**src/rtl/key_event_arbiter.sv**
```systemverilog
// Key front end: per-key sync + debounce, press-to-event conversion, round-robin
// arbitration onto a single event path, and a small FIFO with a valid/ready handshake.
module key_event_arbiter #(
    parameter int unsigned NKEYS           = 12,
    parameter int unsigned DEBOUNCE_CYCLES = 4,
    parameter int unsigned CNT_W           = 8,
    parameter int unsigned FIFO_DEPTH      = 4
) (
    input  logic             clk,
    input  logic             rst,
    input  logic [NKEYS-1:0] keystroke,
    output logic             key_valid,
    output logic [3:0]       key_code,
    input  logic             key_ready,
    output logic [NKEYS-1:0] keys_stable,
    output logic             overflow
);

    localparam int unsigned AW = (FIFO_DEPTH > 1) ? $clog2(FIFO_DEPTH) : 1;

    logic [NKEYS-1:0] sync1_q, sync2_q;
    logic [NKEYS-1:0] stable_q, stable_d;
    logic [NKEYS-1:0] pending_q, pending_d;
    logic [CNT_W-1:0] cnt_q [NKEYS];
    logic [CNT_W-1:0] cnt_d [NKEYS];
    logic [3:0]       rr_ptr_q, rr_ptr_d;
    logic             overflow_q, overflow_d;

    logic [3:0]       mem_q [FIFO_DEPTH];
    logic [AW-1:0]    wr_ptr_q, rd_ptr_q;
    logic [AW:0]      count_q;

    logic [NKEYS-1:0] rise, grant_mask;
    logic [4:0]       cand;
    logic             grant_hit;
    logic [3:0]       grant_idx;
    logic             full, push, pop;

    // Debounce: a level change is accepted only after persisting DEBOUNCE_CYCLES cycles.
    always_comb begin
        stable_d = stable_q;
        for (int i = 0; i < NKEYS; i++) begin
            cnt_d[i] = '0;
            if (sync2_q[i] != stable_q[i]) begin
                if (cnt_q[i] == CNT_W'(DEBOUNCE_CYCLES - 1)) begin
                    stable_d[i] = sync2_q[i];
                end else begin
                    cnt_d[i] = cnt_q[i] + CNT_W'(1);
                end
            end
        end
    end

    assign rise = stable_d & ~stable_q;

    // Round-robin search over the registered pending bits, starting at rr_ptr.
    always_comb begin
        grant_hit = 1'b0;
        grant_idx = '0;
        cand      = '0;
        for (int k = 0; k < NKEYS; k++) begin
            cand = 5'(rr_ptr_q) + 5'(k);
            if (cand >= 5'(NKEYS)) begin
                cand = cand - 5'(NKEYS);
            end
            if (!grant_hit && pending_q[cand[3:0]]) begin
                grant_hit = 1'b1;
                grant_idx = cand[3:0];
            end
        end
    end

    assign full      = (count_q == (AW + 1)'(FIFO_DEPTH));
    assign push      = grant_hit && !full;
    assign key_valid = (count_q != '0);
    assign pop       = key_valid && key_ready;

    always_comb begin
        grant_mask = '0;
        if (push) begin
            grant_mask = NKEYS'(1) << grant_idx;
        end
        // A press on a key whose previous event is still pending is lost.
        pending_d  = (pending_q & ~grant_mask) | (rise & ~pending_q);
        overflow_d = overflow_q | (|(rise & pending_q));
        rr_ptr_d   = rr_ptr_q;
        if (push) begin
            rr_ptr_d = (grant_idx == 4'(NKEYS - 1)) ? 4'd0 : grant_idx + 4'd1;
        end
    end

    always_ff @(posedge clk or posedge rst) begin
        if (rst) begin
            sync1_q    <= '0;
            sync2_q    <= '0;
            stable_q   <= '0;
            pending_q  <= '0;
            rr_ptr_q   <= '0;
            overflow_q <= 1'b0;
            for (int i = 0; i < NKEYS; i++) begin
                cnt_q[i] <= '0;
            end
        end else begin
            sync1_q    <= keystroke;
            sync2_q    <= sync1_q;
            stable_q   <= stable_d;
            pending_q  <= pending_d;
            rr_ptr_q   <= rr_ptr_d;
            overflow_q <= overflow_d;
            for (int i = 0; i < NKEYS; i++) begin
                cnt_q[i] <= cnt_d[i];
            end
        end
    end

    always_ff @(posedge clk or posedge rst) begin
        if (rst) begin
            wr_ptr_q <= '0;
            rd_ptr_q <= '0;
            count_q  <= '0;
            for (int i = 0; i < FIFO_DEPTH; i++) begin
                mem_q[i] <= '0;
            end
        end else begin
            if (push) begin
                mem_q[wr_ptr_q] <= grant_idx;
                wr_ptr_q        <= wr_ptr_q + AW'(1);
            end
            if (pop) begin
                rd_ptr_q <= rd_ptr_q + AW'(1);
            end
            if (push && !pop) begin
                count_q <= count_q + (AW + 1)'(1);
            end else if (pop && !push) begin
                count_q <= count_q - (AW + 1)'(1);
            end
        end
    end

    assign key_code    = key_valid ? mem_q[rd_ptr_q] : 4'd0;
    assign keys_stable = stable_q;
    assign overflow    = overflow_q;

endmodule

```
**config.mk**
```make
export PLATFORM = ihp-sg13g2
export DESIGN_NAME = key_event_arbiter
export DESIGN_NICKNAME = d
export VERILOG_FILES = /design/src/rtl/key_event_arbiter.sv
export SDC_FILE = /design/constraint.sdc
export NUM_CORES = 1
export LEC_CHECK = 0
export BUFFER_PORTS_ARGS = -buffer_cell sg13g2_buf_4
export CORE_AREA = 24 24 196 233
export CTS_CLUSTER_DIAMETER = 30
export CTS_CLUSTER_SIZE = 7
export DETAILED_ROUTE_END_ITERATION = 8
export DIE_AREA = 0 0 220 257
export PLACE_DENSITY_LB_ADDON = 0.08
export RECOVER_POWER = 25
export SYNTH_ARGS = -nofsm -noshare
export SYNTH_HDL_FRONTEND = slang
export SYNTH_SLANG_ARGS = --single-unit
```
**constraint.sdc**
```tcl
create_clock -name clk -period 9.8 [get_ports clk]
set_input_delay 0.98 -clock clk [delete_from_list [all_inputs] [get_ports clk]]
set_output_delay 0.98 -clock clk [all_outputs]
set_load 0.01 [all_outputs]
```
=== Word level (Yosys, flattened, before mapping) ===
Cells that the tools add are included.

* Input bits: 15
* Register bits: 172
* Output and inout bits: 18

* Equal/unequal tests: 26
* Shift operators: 1
* Add/sub/neg operators: 40
* Reduce and logical (&&, ||, !) cells: 33
* Mux-type cells: 119
* Magnitude comparators: 27
* Bitwise operators: 11

{| class="wikitable"
|+ Operators by type and width
! cell !! count
|-
| $mux 8 || 24
|-
| $mux 4 || 29
|-
| $add 8x1->8 const B || 12
|-
| $eq 8x2->1 const B || 12
|-
| $lt 4x5->1 const B || 12
|-
| $ge 5x4->1 const B || 11
|-
| $and 12x12->12 || 4
|-
| $bmux 1 s4 || 12
|-
| $mux 1 || 48
|-
| $sub 4x4->4 const B || 12
|-
| $not 12->12 || 3
|-
| $add 4x3->5 const B || 4
|-
| $add 4x4->5 const B || 4
|-
| $bwmux 16 || 1
|-
| $logic_and 1x1->1 || 16
|-
| $logic_not 1->1 || 14
|-
| $mux 12 || 1
|-
| $ne 1x1->1 || 12
|-
| $or 12x12->12 || 1
|-
| $reduce_or 12->1 || 1
|-
| $shl 1x4->12 const A || 1
|-
| $add 4x2->5 const B || 2
|-
| $bmux 4 s2 || 1
|-
| $demux 4 s2 || 1
|-
| 15 further kinds || 19
|}

=== Logic depth before layout (Yosys ltp) ===
Gate-level depths: netlist of run 1.

* Depth after elaboration: 43
* Gate-level depth with buffers: 18

=== Worst setup path before layout of run 1 ===
OpenSTA, ideal clock, no wires.

* Path kind: reg2reg
* Start: register rr_ptr_q[0]
* End: register rr_ptr_q[3]
* Setup time: 0.119 ns
* Cell stages (with the launch flop): 16
* Period minus slack after synthesis: 2.210 ns
* Data required time: 9.681 ns
* Slack: 7.590 ns
* Arrival: 2.091 ns
* Cells stage by stage: dfrbpq_1 buf_16 mux4_1 mux2_2 mux2_2 nor3_2 and3_1 buf_8 and2_1 buf_4 a21oi_2 mux2_1 a221oi_1 buf_2 mux2_1 a21o_1

* Cells in the longest elaborated chain, start to end: 40

{| class="wikitable"
|+ RTL lines
! item !! RTL line !! text
|-
| start: declaration || 26 || <nowiki>logic [3:0] rr_ptr_q, rr_ptr_d;</nowiki>
|-
| start signal: assignment || 108 || <nowiki>rr_ptr_q <= rr_ptr_d;</nowiki>
|-
| parallel branches: the longest is 40 deep, another holds $add 4x1->5 || n/a ||
|}

Several ways; the timed one is not identified. The select of a mux whose other input is x is not followed.
A chain may end at the register's enable or synchronous reset.

=== Final worst setup path of run 1 ===
Ends and elaborated chain as after synthesis.

==> flow_summary.yaml, run 1 <==
setup_path:
  required_ps: 10060
  r2r-end: "rr_ptr_q[3]"
  criticalPathCategory: "register to register"
  timing.rr.start: "rr_ptr_q[0]"
  crit_start: "rr_ptr_q[0]"
  crit_arrival_ps: 3430
  end_kind: "register"
  cp_max_fo: 8
  rr_worst_depth: 14
  rrSetupSlack_ps: 6640
  startpoint_type: "register"
detailed_routing:
  remaining_drc_errors: 0
  drtPass1Iterations: 5
  ant_nets: 0
  vias: 7201
  vias_per_cell: 6.75
  wl_metal2_um: 15700
  avgRoutedWirePerCell_um: 27.4
  routed-wl-metal4_um: 1080
  drt_iter0_markers: 354
  route.metal3.wl_um: 12400
  routed_wirelength_um: 29200
logic_synthesis:
  synth_compound_gate_area_share: 0.0700
  synthCells: 960
  synth_top_area_share: 0.486
  yosys.area_share.xor_xnor: 0.0853
  syn_area_um2: 17400
  synth_warnings: 1
  yosys.area.top_type: "dfrbpq_1"
  synth_comb_area_leader: "simple AND/OR/NAND/NOR gates"
  synthTopCellsByArea: "dfrbpq_1 49%, nor2_1 5.3%, xnor2_1 4.5%, mux2_1 4.4%, xor2_1 4.0%"
  yosys.area_share.simple: 0.216
  synth.avg_cell_area_um2: 18.1
  synth_seq_cells: 172
  synthMuxAreaShare: 0.0880
  synthFlopType: "dfrbpq_1"
  synth.distinct_cells: 37
  synth_seq_area_share: 0.486
  synth_nets: 975
clock_network:
  clkTransAtPathRegs_ps: 30
  holdBufCountCts: 0
  cts_resized: 0
  cts_setup_buffers: 0
  insertion_delay_ps: 380
  cts_buffers: 49
  htree_levels: 5
  clock-sinks: 172
  cts_root_buf: "buf_8"
  clockBufferDepth: 3
  cts_tree: "done"
timing:
  fin_hold_ws_ps: 192
  slew_headroom: 0.787
  tns_ps: 0
  clock.fmax_mhz: 316
  min_period_over_period: 0.323
  worst_pin_slew_ps: 533
  final-setup-viol-count: 0
  finClkSkew_ps: 17.8
  hold_viol_final: 0
  rsz0062_at_grt: "no"
  drv_fanout: 1
  slew_viol_final: 0
  fin_crit_ps: 3160
global_routing:
  grt_overflow: 0
  grt.total_usage: 0.0706
  antenna_found_initial: 0
  first_global_vias: 7359
  grt_max_degree: 17
  grt_pass1_wl_um: 47300
finish:
  synthToLayoutAreaGrowth_pct: 10.0
  final_nets: 1072
  diodes: 0
  drive_gt1_frac: 0.0759
pwr:
  p_leak_nw: 1110
  powerDensity_nw_per_um2: 166
  peakVddDrop_v: 0.00226
floorplanning:
  core_area_um2: 35100
  die_area_um2: 56500
  ios: 33
  tap_cells: 0
  die_h_um: 257
  start_util: 0.495
  rows: 54
  die_w_um: 220
worst_hold_path:
  hold_path_depth: 0
  min-delay-start: "sync1_q[11]"
  hold_path.class: "register to register"
  whs_endpoint: "sync2_q[11]"
flow_run:
  cap_viol_max_count: 0
status:
  violations: "fanout limit"
  status: "complete, but fails checks"
place:
  gp_congestion: 0.478
  numPortBuffers: 32
  post-dp-hpwl_um: 22200
==> how the worst max path moves through the flow <==
stage / endpoint / slack (ps) / depth (start not counted)
final: rr_ptr_q[3] / 6640 / 14
after global routing: mem_q[1] / 6430 / 13
after CTS: rr_ptr_q[3] / 6670 / 14
after detailed placement: rr_ptr_q[3] / 6690 / 14
after global placement: rr_ptr_q[3] / 6770 / 14
after floorplan: cnt_q[0] / 5690 / 1
==> layout make-up <==
| cell class | instances | area, um2 |
|---|---|---|
| Clock buffer | 49 | 1500 |
| Sequential cell | 172 | 8430 |
| Fill cell | 1936 | 16000 |
| Clock inverter | 12 | 65.3 |
| Multi-Input combinational cell | 705 | 7980 |
| Inverter | 25 | 136 |
| Timing Repair Buffer | 104 | 987 |
==> registers in the layout, indices dropped and copies added (netlist names) <==
name,count
cnt_q,96
rd_ptr_q,2
wr_ptr_q,2
sync2_q,12
overflow,1
rr_ptr_q,4
mem_q,16
count_q,3
keys_stable,12
sync1_q,12
pending_q,12
==> power by group <==
group / switching, mW / internal [mW]
Combinational: 0.665 / 0.512
Sequential: 0.100 / 1.18
Clock: 0.225 / 0.488
==> per-stage QoR <==
stage / instances / worst slack [ps] / area [um2] / utilization / total power [mW]
floorplan: 960 / 5690 / 17400 / - / 2.24
detailed placement: 1006 / 6690 / 17500 / 0.500 / 2.45
global placement: 1006 / 6770 / 17500 / 0.500 / 2.46
global route: 1067 / 6430 / 19100 / 0.544 / 3.34
CTS: 1067 / 6670 / 19100 / 0.544 / 3.18
finish: 1067 / 6640 / 19100 / 0.544 / 3.17
==> synthesized netlist by cell type, types with 5 or more instances <==
master / instances
dfrbpq_1: 172
nor2_1: 126
nand2_1: 62
nand3_1: 61
xnor2_1: 54
xor2_1: 48
a21oi_1: 46
o21ai_1: 46
mux2_1: 42
nor2b_1: 26
inv_1: 25
nor3_1: 24
buf_2: 21
nand4_1: 21
mux4_1: 18
nor4_1: 18
nand2b_1: 15
or4_1: 15
buf_1: 13
a21o_1: 12
and2_1: 11
buf_4: 11
a221oi_1: 10
buf_8: 10
or3_1: 9
or2_1: 8
and3_1: 6
a22oi_1: 5
nand3b_1: 5
==> metal layers <==
metal	track usage	share of wire	up-vias
Metal4	0.00336	0.037	0
Metal1	-	-	3717
Metal5	0	0	-
Metal2	0.180	0.54	3296
Metal3	0.107	0.43	188
==> kinds of logic after synthesis <==
kind of cell / count (synthesis)
AOI/OAI and AO/OA: 121
buffers and inverters: 83
muxes: 64
DFF: 172
xor gates and xnor gates: 102
and+or+nand+nor: 418
==> critical path, stage by stage (launching register included) <==
cell      delay, ps
dfrbpq_1        270
buf_1           250
buf_1           230
buf_1           180
buf_1           200
mux2_1          200
a21o_1          160
nor3_2          190
and3_1          220
and2_1          150
a21oi_2         100
mux2_1          150
a221oi_1        390
mux2_1          250
a21o_1          100
==> layout by cell type (no fill, tap or decap) <==
master,synthesis,layout
nor2_2,2,2
or4_1,15,15
nand3b_1,5,5
nand4_1,21,21
or3_1,9,9
dfrbpq_1,172,172
buf_1,13,72
or2_1,8,8
and2_1,11,11
dlygate4sd2_1,0,13
a21oi_2,2,2
buf_8,10,33
nand3_1,61,61
inv_1,25,37
and3_1,6,6
xnor2_1,54,54
or3_2,1,1
nor3_1,24,24
mux2_1,42,42
nand2b_1,15,15
a22oi_1,5,5
a221oi_1,10,10
nor4_2,3,3
nor4_1,18,18
nor3_2,1,1
a21oi_1,46,46
o21ai_1,46,46
xor2_1,48,48
buf_16,3,16
mux4_1,18,18
nor2_1,126,126
nand2_1,62,62
a21o_1,12,12
nor2b_1,26,26
mux2_2,4,4
buf_4,11,19
and4_1,4,4
Note: power is estimated with default switching activity, not from simulation.
==> run 2, diff against run 1 <==
clock period = 2.98 ns   (was 9.8 ns; I/O delays follow)
==> run 2 against run 1 <==
The flow still finishes with violations (fanout limit). Die area is the same. Power grew to 3.3 times the previous value. Design area is 1.9% higher. Clock-buffer cell count did not move. Sequential power rose to 3.3 times the previous value. Maximum frequency up 13%. Flip-flop and latch count is the same. Global-route usage is 0.23 points higher. Non-clock buffer count is 30 higher. Clock skew is 6.1 ps lower. Critical path type unchanged. Largest cell class unchanged. Largest power group unchanged. Highest routed layer unchanged.
==> flow_summary.yaml, run 2 (synthesis results as in run 1) <==
status:
  status: "complete, but fails checks"
  violations: "fanout limit"
finish:
  final_common_cell: "dfrbpq_1"
  largest_reg_flops: 96
  fillCellCount: 1904
  final_cell_mix: "172 x dfrbpq_1, 126 x nor2_1, 79 x buf_1"
  drive_gt1_frac: 0.0839
  synthToLayoutAreaGrowth_pct: 12.1
  register_area_um2: 8430
  final_cell_area_um2: 19500
  multi_input_area_um2: 7980
  diodes: 0
  top_register: "cnt_q"
  final_nets: 1102
  reg.largest.list: "cnt_q (96), mem_q (16)"
setup_path:
  startpoint_type: "register"
  crit_arrival_ps: 3050
  critical_path.cell_chain: "buf_2, buf_1, buf_1, inv_1, or4_1, o21ai_1, nor4_2, nor3_1, o21ai_1, nand3_1, a221oi_1, and3_1, mux2_1, a21o_1"
  crit_start: "rr_ptr_q[1]"
  timing.rr.start: "rr_ptr_q[1]"
  cp_max_fo: 8
  cpMaxStageDelayCell: "a221oi_1"
  criticalPathCategory: "register to register"
  max_stage_delay_ps: 430
  crit_family: "simple AND/OR/NAND/NOR gates"
  required_ps: 3240
  end_kind: "register"
  worst-path-buf-inv: 4
floorplanning:
  start_util: 0.495
  rows: 54
  die_h_um: 257
  tap_cells: 0
  die_w_um: 220
  die_area_um2: 56500
  ios: 33
  core_area_um2: 35100
clock_network:
  cts_buffers: 49
  clkTransAtPathRegs_ps: 30
  cts_root_buf: "buf_8"
  cts_resized: 0
  clock-sinks: 172
  cts_tree: "done"
  htree_levels: 5
  clockBufferDepth: 3
  insertion_delay_ps: 370
detailed_routing:
  avgRoutedWirePerCell_um: 27.5
  vias_per_cell: 6.65
  routed_wirelength_um: 30100
  drtPass1Iterations: 5
  remaining_drc_errors: 0
  ant_nets: 0
  drt_iter0_markers: 490
  vias: 7291
pwr:
  powerDensity_nw_per_um2: 545
  peakVddDrop_v: 0.00906
  fin_total_pwr_mw: 10.6
  p_leak_nw: 1090
global_routing:
  grt_busiest_layer: "Metal2"
  grt_use_metal2: 0.188
  grt_max_degree: 17
  grt_overflow: 0
  grtUsagemetal3: 0.109
  grt.metal4_usage: 0.00351
  first_global_vias: 7489
  grt.total_usage: 0.0728
  grt_pass1_wl_um: 48400
  antenna_found_initial: 0
timing:
  final-setup-viol-count: 0
  worst_pin_slew_ps: 521
  clock.fmax_mhz: 358
  fin_crit_ps: 2790
  hold_viol_final: 0
  slew_headroom: 0.792
  slew_viol_final: 0
  rsz0062_at_grt: "no"
  min_period_over_period: 0.936
  finClkSkew_ps: 11.7
  drv_fanout: 1
  tns_ps: 0
flow_run:
  cap_viol_max_count: 0
place:
  post-dp-hpwl_um: 22700
  numPortBuffers: 32
  gp_congestion: 0.481
  place_area_um2: 17700
worst_hold_path:
  hold_path.class: "input port to register"
  min-delay-start: "key_ready"
run 2: cell count changes in the layout (fill, tap and decap cells not counted):
cell           change
buf_2              +9
dlygate4sd3_1     +12
buf_8              +1
buf_4              +1
buf_1              +7
run 2: per-layer routing:
| layer | share of wire | routed length (um) | vias up |
|---|---|---|---|
| Metal3 | 0.42 | 12600 | 216 |
| Metal5 | 0 | 0 | - |
| Metal1 | - | - | 3756 |
| Metal4 | 0.051 | 1540 | 0 |
| Metal2 | 0.53 | 16000 | 3319 |
run 2: final cells by class:
cell class / count / area share
inverters: 25 / 0.00699
clock buffers: 49 / 0.0773
multi-input cells: 705 / 0.410
repair buffers: 134 / 0.0696
flip-flops and latches: 172 / 0.433
clock inverters: 12 / 0.00336
run 2: power breakdown:
| group | total (mW) | internal, mW | switching, mW |
|---|---|---|---|
| clock network | 2.37 | 1.60 | 0.764 |
| registers | 4.20 | 3.87 | 0.333 |
| logic | 4.03 | 1.77 | 2.26 |
run 2: timing repair:
item                                    in CTS  in global routing
endpoints found under the setup margin       0                  1
setup buffers                                0                  1
hold buffers                                12                  0
hold endpoints to repair                    12                  0
run 2: final timing paths:
| check | end | slack (ps) | cells past startpoint |
|---|---|---|---|
| max in group asynchronous | count_q[2] | 1780 | 5 |
| setup / recovery | rr_ptr_q[2] | 190 | 14 |
| hold / removal | rd_ptr_q[1] | 140 | 3 |
| setup reg to reg | rr_ptr_q[2] | 190 | 14 |
| hold reg to reg | sync2_q[0] | 190 | 0 |
| min in group asynchronous | sync2_q[2] | 500 | 3 |
run 2: worst register-to-register path: stages, from the launching register on:
cell	delay, ps
dfrbpq_1	270
buf_2	170
buf_1	130
buf_1	160
inv_1	130
or4_1	120
o21ai_1	100
nor4_2	320
nor3_1	110
o21ai_1	100
nand3_1	170
a221oi_1	430
and3_1	300
mux2_1	130
a21o_1	70
run 2: stage by stage:
stage                util  hold slack, ps  std cells  setup slack, ps
finish              0.555             138       1097              190
global route        0.555             112       1097             75.0
CTS                 0.555             125       1096              227
detailed placement  0.504             184       1023              235
global placement    0.504             184       1023              267
floorplan               -             184        960              770
==> run 3, diff against run 2 <==
SETUP_SLACK_MARGIN = 0.5   (was not set)
==> run 3 against run 2 <==
Critical path depth is the same. Highest routed layer unchanged. Critical endpoint is now rr_ptr_q[3]. Wire length is 1.2% higher. Setup slack better by 410 ps. The run still ends with fanout limit unresolved. Non-clock buffer count is 26 higher. Design area rose by 1.8%. Clock-buffer cell count stayed put. Critical path type unchanged.
==> flow_summary.yaml, run 3 (synthesis results as in run 1) <==
floorplanning:
  start_util: 0.495
  core_area_um2: 35100
  rows: 54
  die_area_um2: 56500
  ios: 33
  tap_cells: 0
  die_h_um: 257
  die_w_um: 220
pwr:
  p_leak_nw: 1070
  combPwrFrac: 0.399
  swShare: 0.317
  powerDensity_nw_per_um2: 553
  pwr-share-seq: 0.384
  power_frac_clock: 0.217
  p_sw_mw: 3.47
  fin_total_pwr_mw: 11.0
  internal-power_mw: 7.48
  peakVddDrop_v: 0.00990
setup_path:
  end_kind: "register"
  crit_arrival_ps: 2640
  critical_path.cell_chain: "buf_1, buf_8, mux4_1, mux2_2, mux2_2, nor3_2, nand4_1, nor4_2, or3_1, o21ai_1, a221oi_1, buf_2, mux2_1, a21o_1"
  criticalPathCategory: "register to register"
  startpoint_type: "register"
  max_stage_delay_ps: 230
  required_ps: 3240
  cp_common_cell: "mux2_2"
  cpMaxStageDelayCell: "dfrbpq_2"
  cp_max_fo: 8
  crit_family: "multiplexers"
  worst-path-buf-inv: 3
clock_network:
  insertion_delay_ps: 370
  cts_tree: "done"
  htree_levels: 5
  cts_root_buf: "buf_8"
  clock-sinks: 172
  cts_buffers: 49
  clockBufferDepth: 3
  clkTransAtPathRegs_ps: 30
timing:
  slew_headroom: 0.800
  slew_viol_final: 0
  min_period_over_period: 0.799
  drv_fanout: 1
  fin_hold_ws_ps: 137
  fin_crit_ps: 2380
  finClkSkew_ps: 11.3
  worst_pin_slew_ps: 500
  hold_viol_final: 0
  final-setup-viol-count: 0
  clock.fmax_mhz: 420
  rsz0062_at_grt: "no"
  tns_ps: 0
flow_run:
  cap_viol_max_count: 0
global_routing:
  grt_pass1_wl_um: 48700
  grt_overflow: 0
  antenna_found_initial: 0
  grt_max_degree: 17
  first_global_vias: 7557
  grt.total_usage: 0.0731
finish:
  final_common_cell: "dfrbpq_1"
  reg.largest.list: "cnt_q (96), mem_q (16)"
  synthToLayoutAreaGrowth_pct: 14.1
  drive_gt1_frac: 0.118
  diodes: 0
  final_nets: 1128
  top_register: "cnt_q"
  final_cell_mix: "166 x dfrbpq_1, 124 x nor2_1, 85 x buf_1"
  largest_reg_flops: 96
  fin_util: 0.565
detailed_routing:
  vias_per_cell: 6.63
  vias: 7444
  drtPass1Iterations: 4
  remaining_drc_errors: 0
  routed_wirelength_um: 30500
  avgRoutedWirePerCell_um: 27.2
  drt_iter0_markers: 470
  ant_nets: 0
place:
  gp_congestion: 0.481
  post-dp-hpwl_um: 22700
  numPortBuffers: 32
status:
  status: "complete, but fails checks"
  violations: "fanout limit"
worst_hold_path:
  hold_path.class: "input port to register"
-- run 3: cell types whose count changed in the layout (fill, tap and decap cells not counted), moves of 4 or more --
cell | previous run | this run
dfrbpq_2 | 0 | 6
dfrbpq_1 | 172 | 166
buf_2 | 9 | 23
buf_1 | 79 | 85
buf_4 | 20 | 24
-- run 3: layout make-up --
cell class | count | area (um2)
Clock buffer | 49 | 1500
Clock inverter | 12 | 65.3
Inverter | 25 | 140
Fill cell | 1884 | 15300
Sequential cell | 172 | 8440
Multi-Input combinational cell | 705 | 8030
Timing Repair Buffer | 160 | 1630
-- run 3: worst min-delay path, stage by stage --
cell,delay [ps]
buf_4,70
nand3_1,50
xnor2_1,60
-- run 3: path summary, 6_finish.rpt --
| path | slack (ps) | endpoint | cells after the start | startpoint |
|---|---|---|---|---|
| max reg2reg | 600 | rr_ptr_q[3] | 14 | rr_ptr_q[1] |
| min | 140 | rd_ptr_q[1] | 3 | key_ready |
| min reg2reg | 190 | sync2_q[0] | 0 | sync1_q[0] |
| max | 600 | rr_ptr_q[3] | 14 | rr_ptr_q[1] |
| min in group asynchronous | 500 | sync2_q[2] | 3 | rst |
| max in group asynchronous | 1780 | count_q[2] | 5 | rst |
-- run 3: repair_timing --
action                                  4_1_cts  5_1_grt
hold buffers                                 12        0
endpoints found under the setup margin       31       34
pin swaps                                     7       11
setup buffers                                11       16
hold endpoints to repair                     12        0
gates resized for setup                      10       31
-- run 3: power by group through the flow --
stage | logic [mW] | registers, mW | clock network, mW
after global placement | 3.97 | 4.23 | 0
after detailed placement | 3.98 | 4.23 | 0
after CTS | 4.16 | 4.21 | 2.41
after global routing | 4.75 | 4.27 | 2.51
final | 4.37 | 4.21 | 2.37
after floorplan | 3.26 | 4.10 | 0
-- run 3: routing by layer --
layer | global-route usage | wire [um] | vias up
Metal4 | 0.00476 | 1470 | 0
Metal1 | - | - | 3809
Metal2 | 0.187 | 16300 | 3413
Metal5 | 0 | 0 | -
Metal3 | 0.109 | 12800 | 222
-- run 3: per-stage QoR --
stage / setup WS [ps] / area (um2) / std cells
after floorplan: 770 / 17400 / 960
after global placement: 267 / 17700 / 1023
after detailed placement: 235 / 17700 / 1023
after CTS: 483 / 19600 / 1107
after global routing: 496 / 19800 / 1123
final: 600 / 19800 / 1123
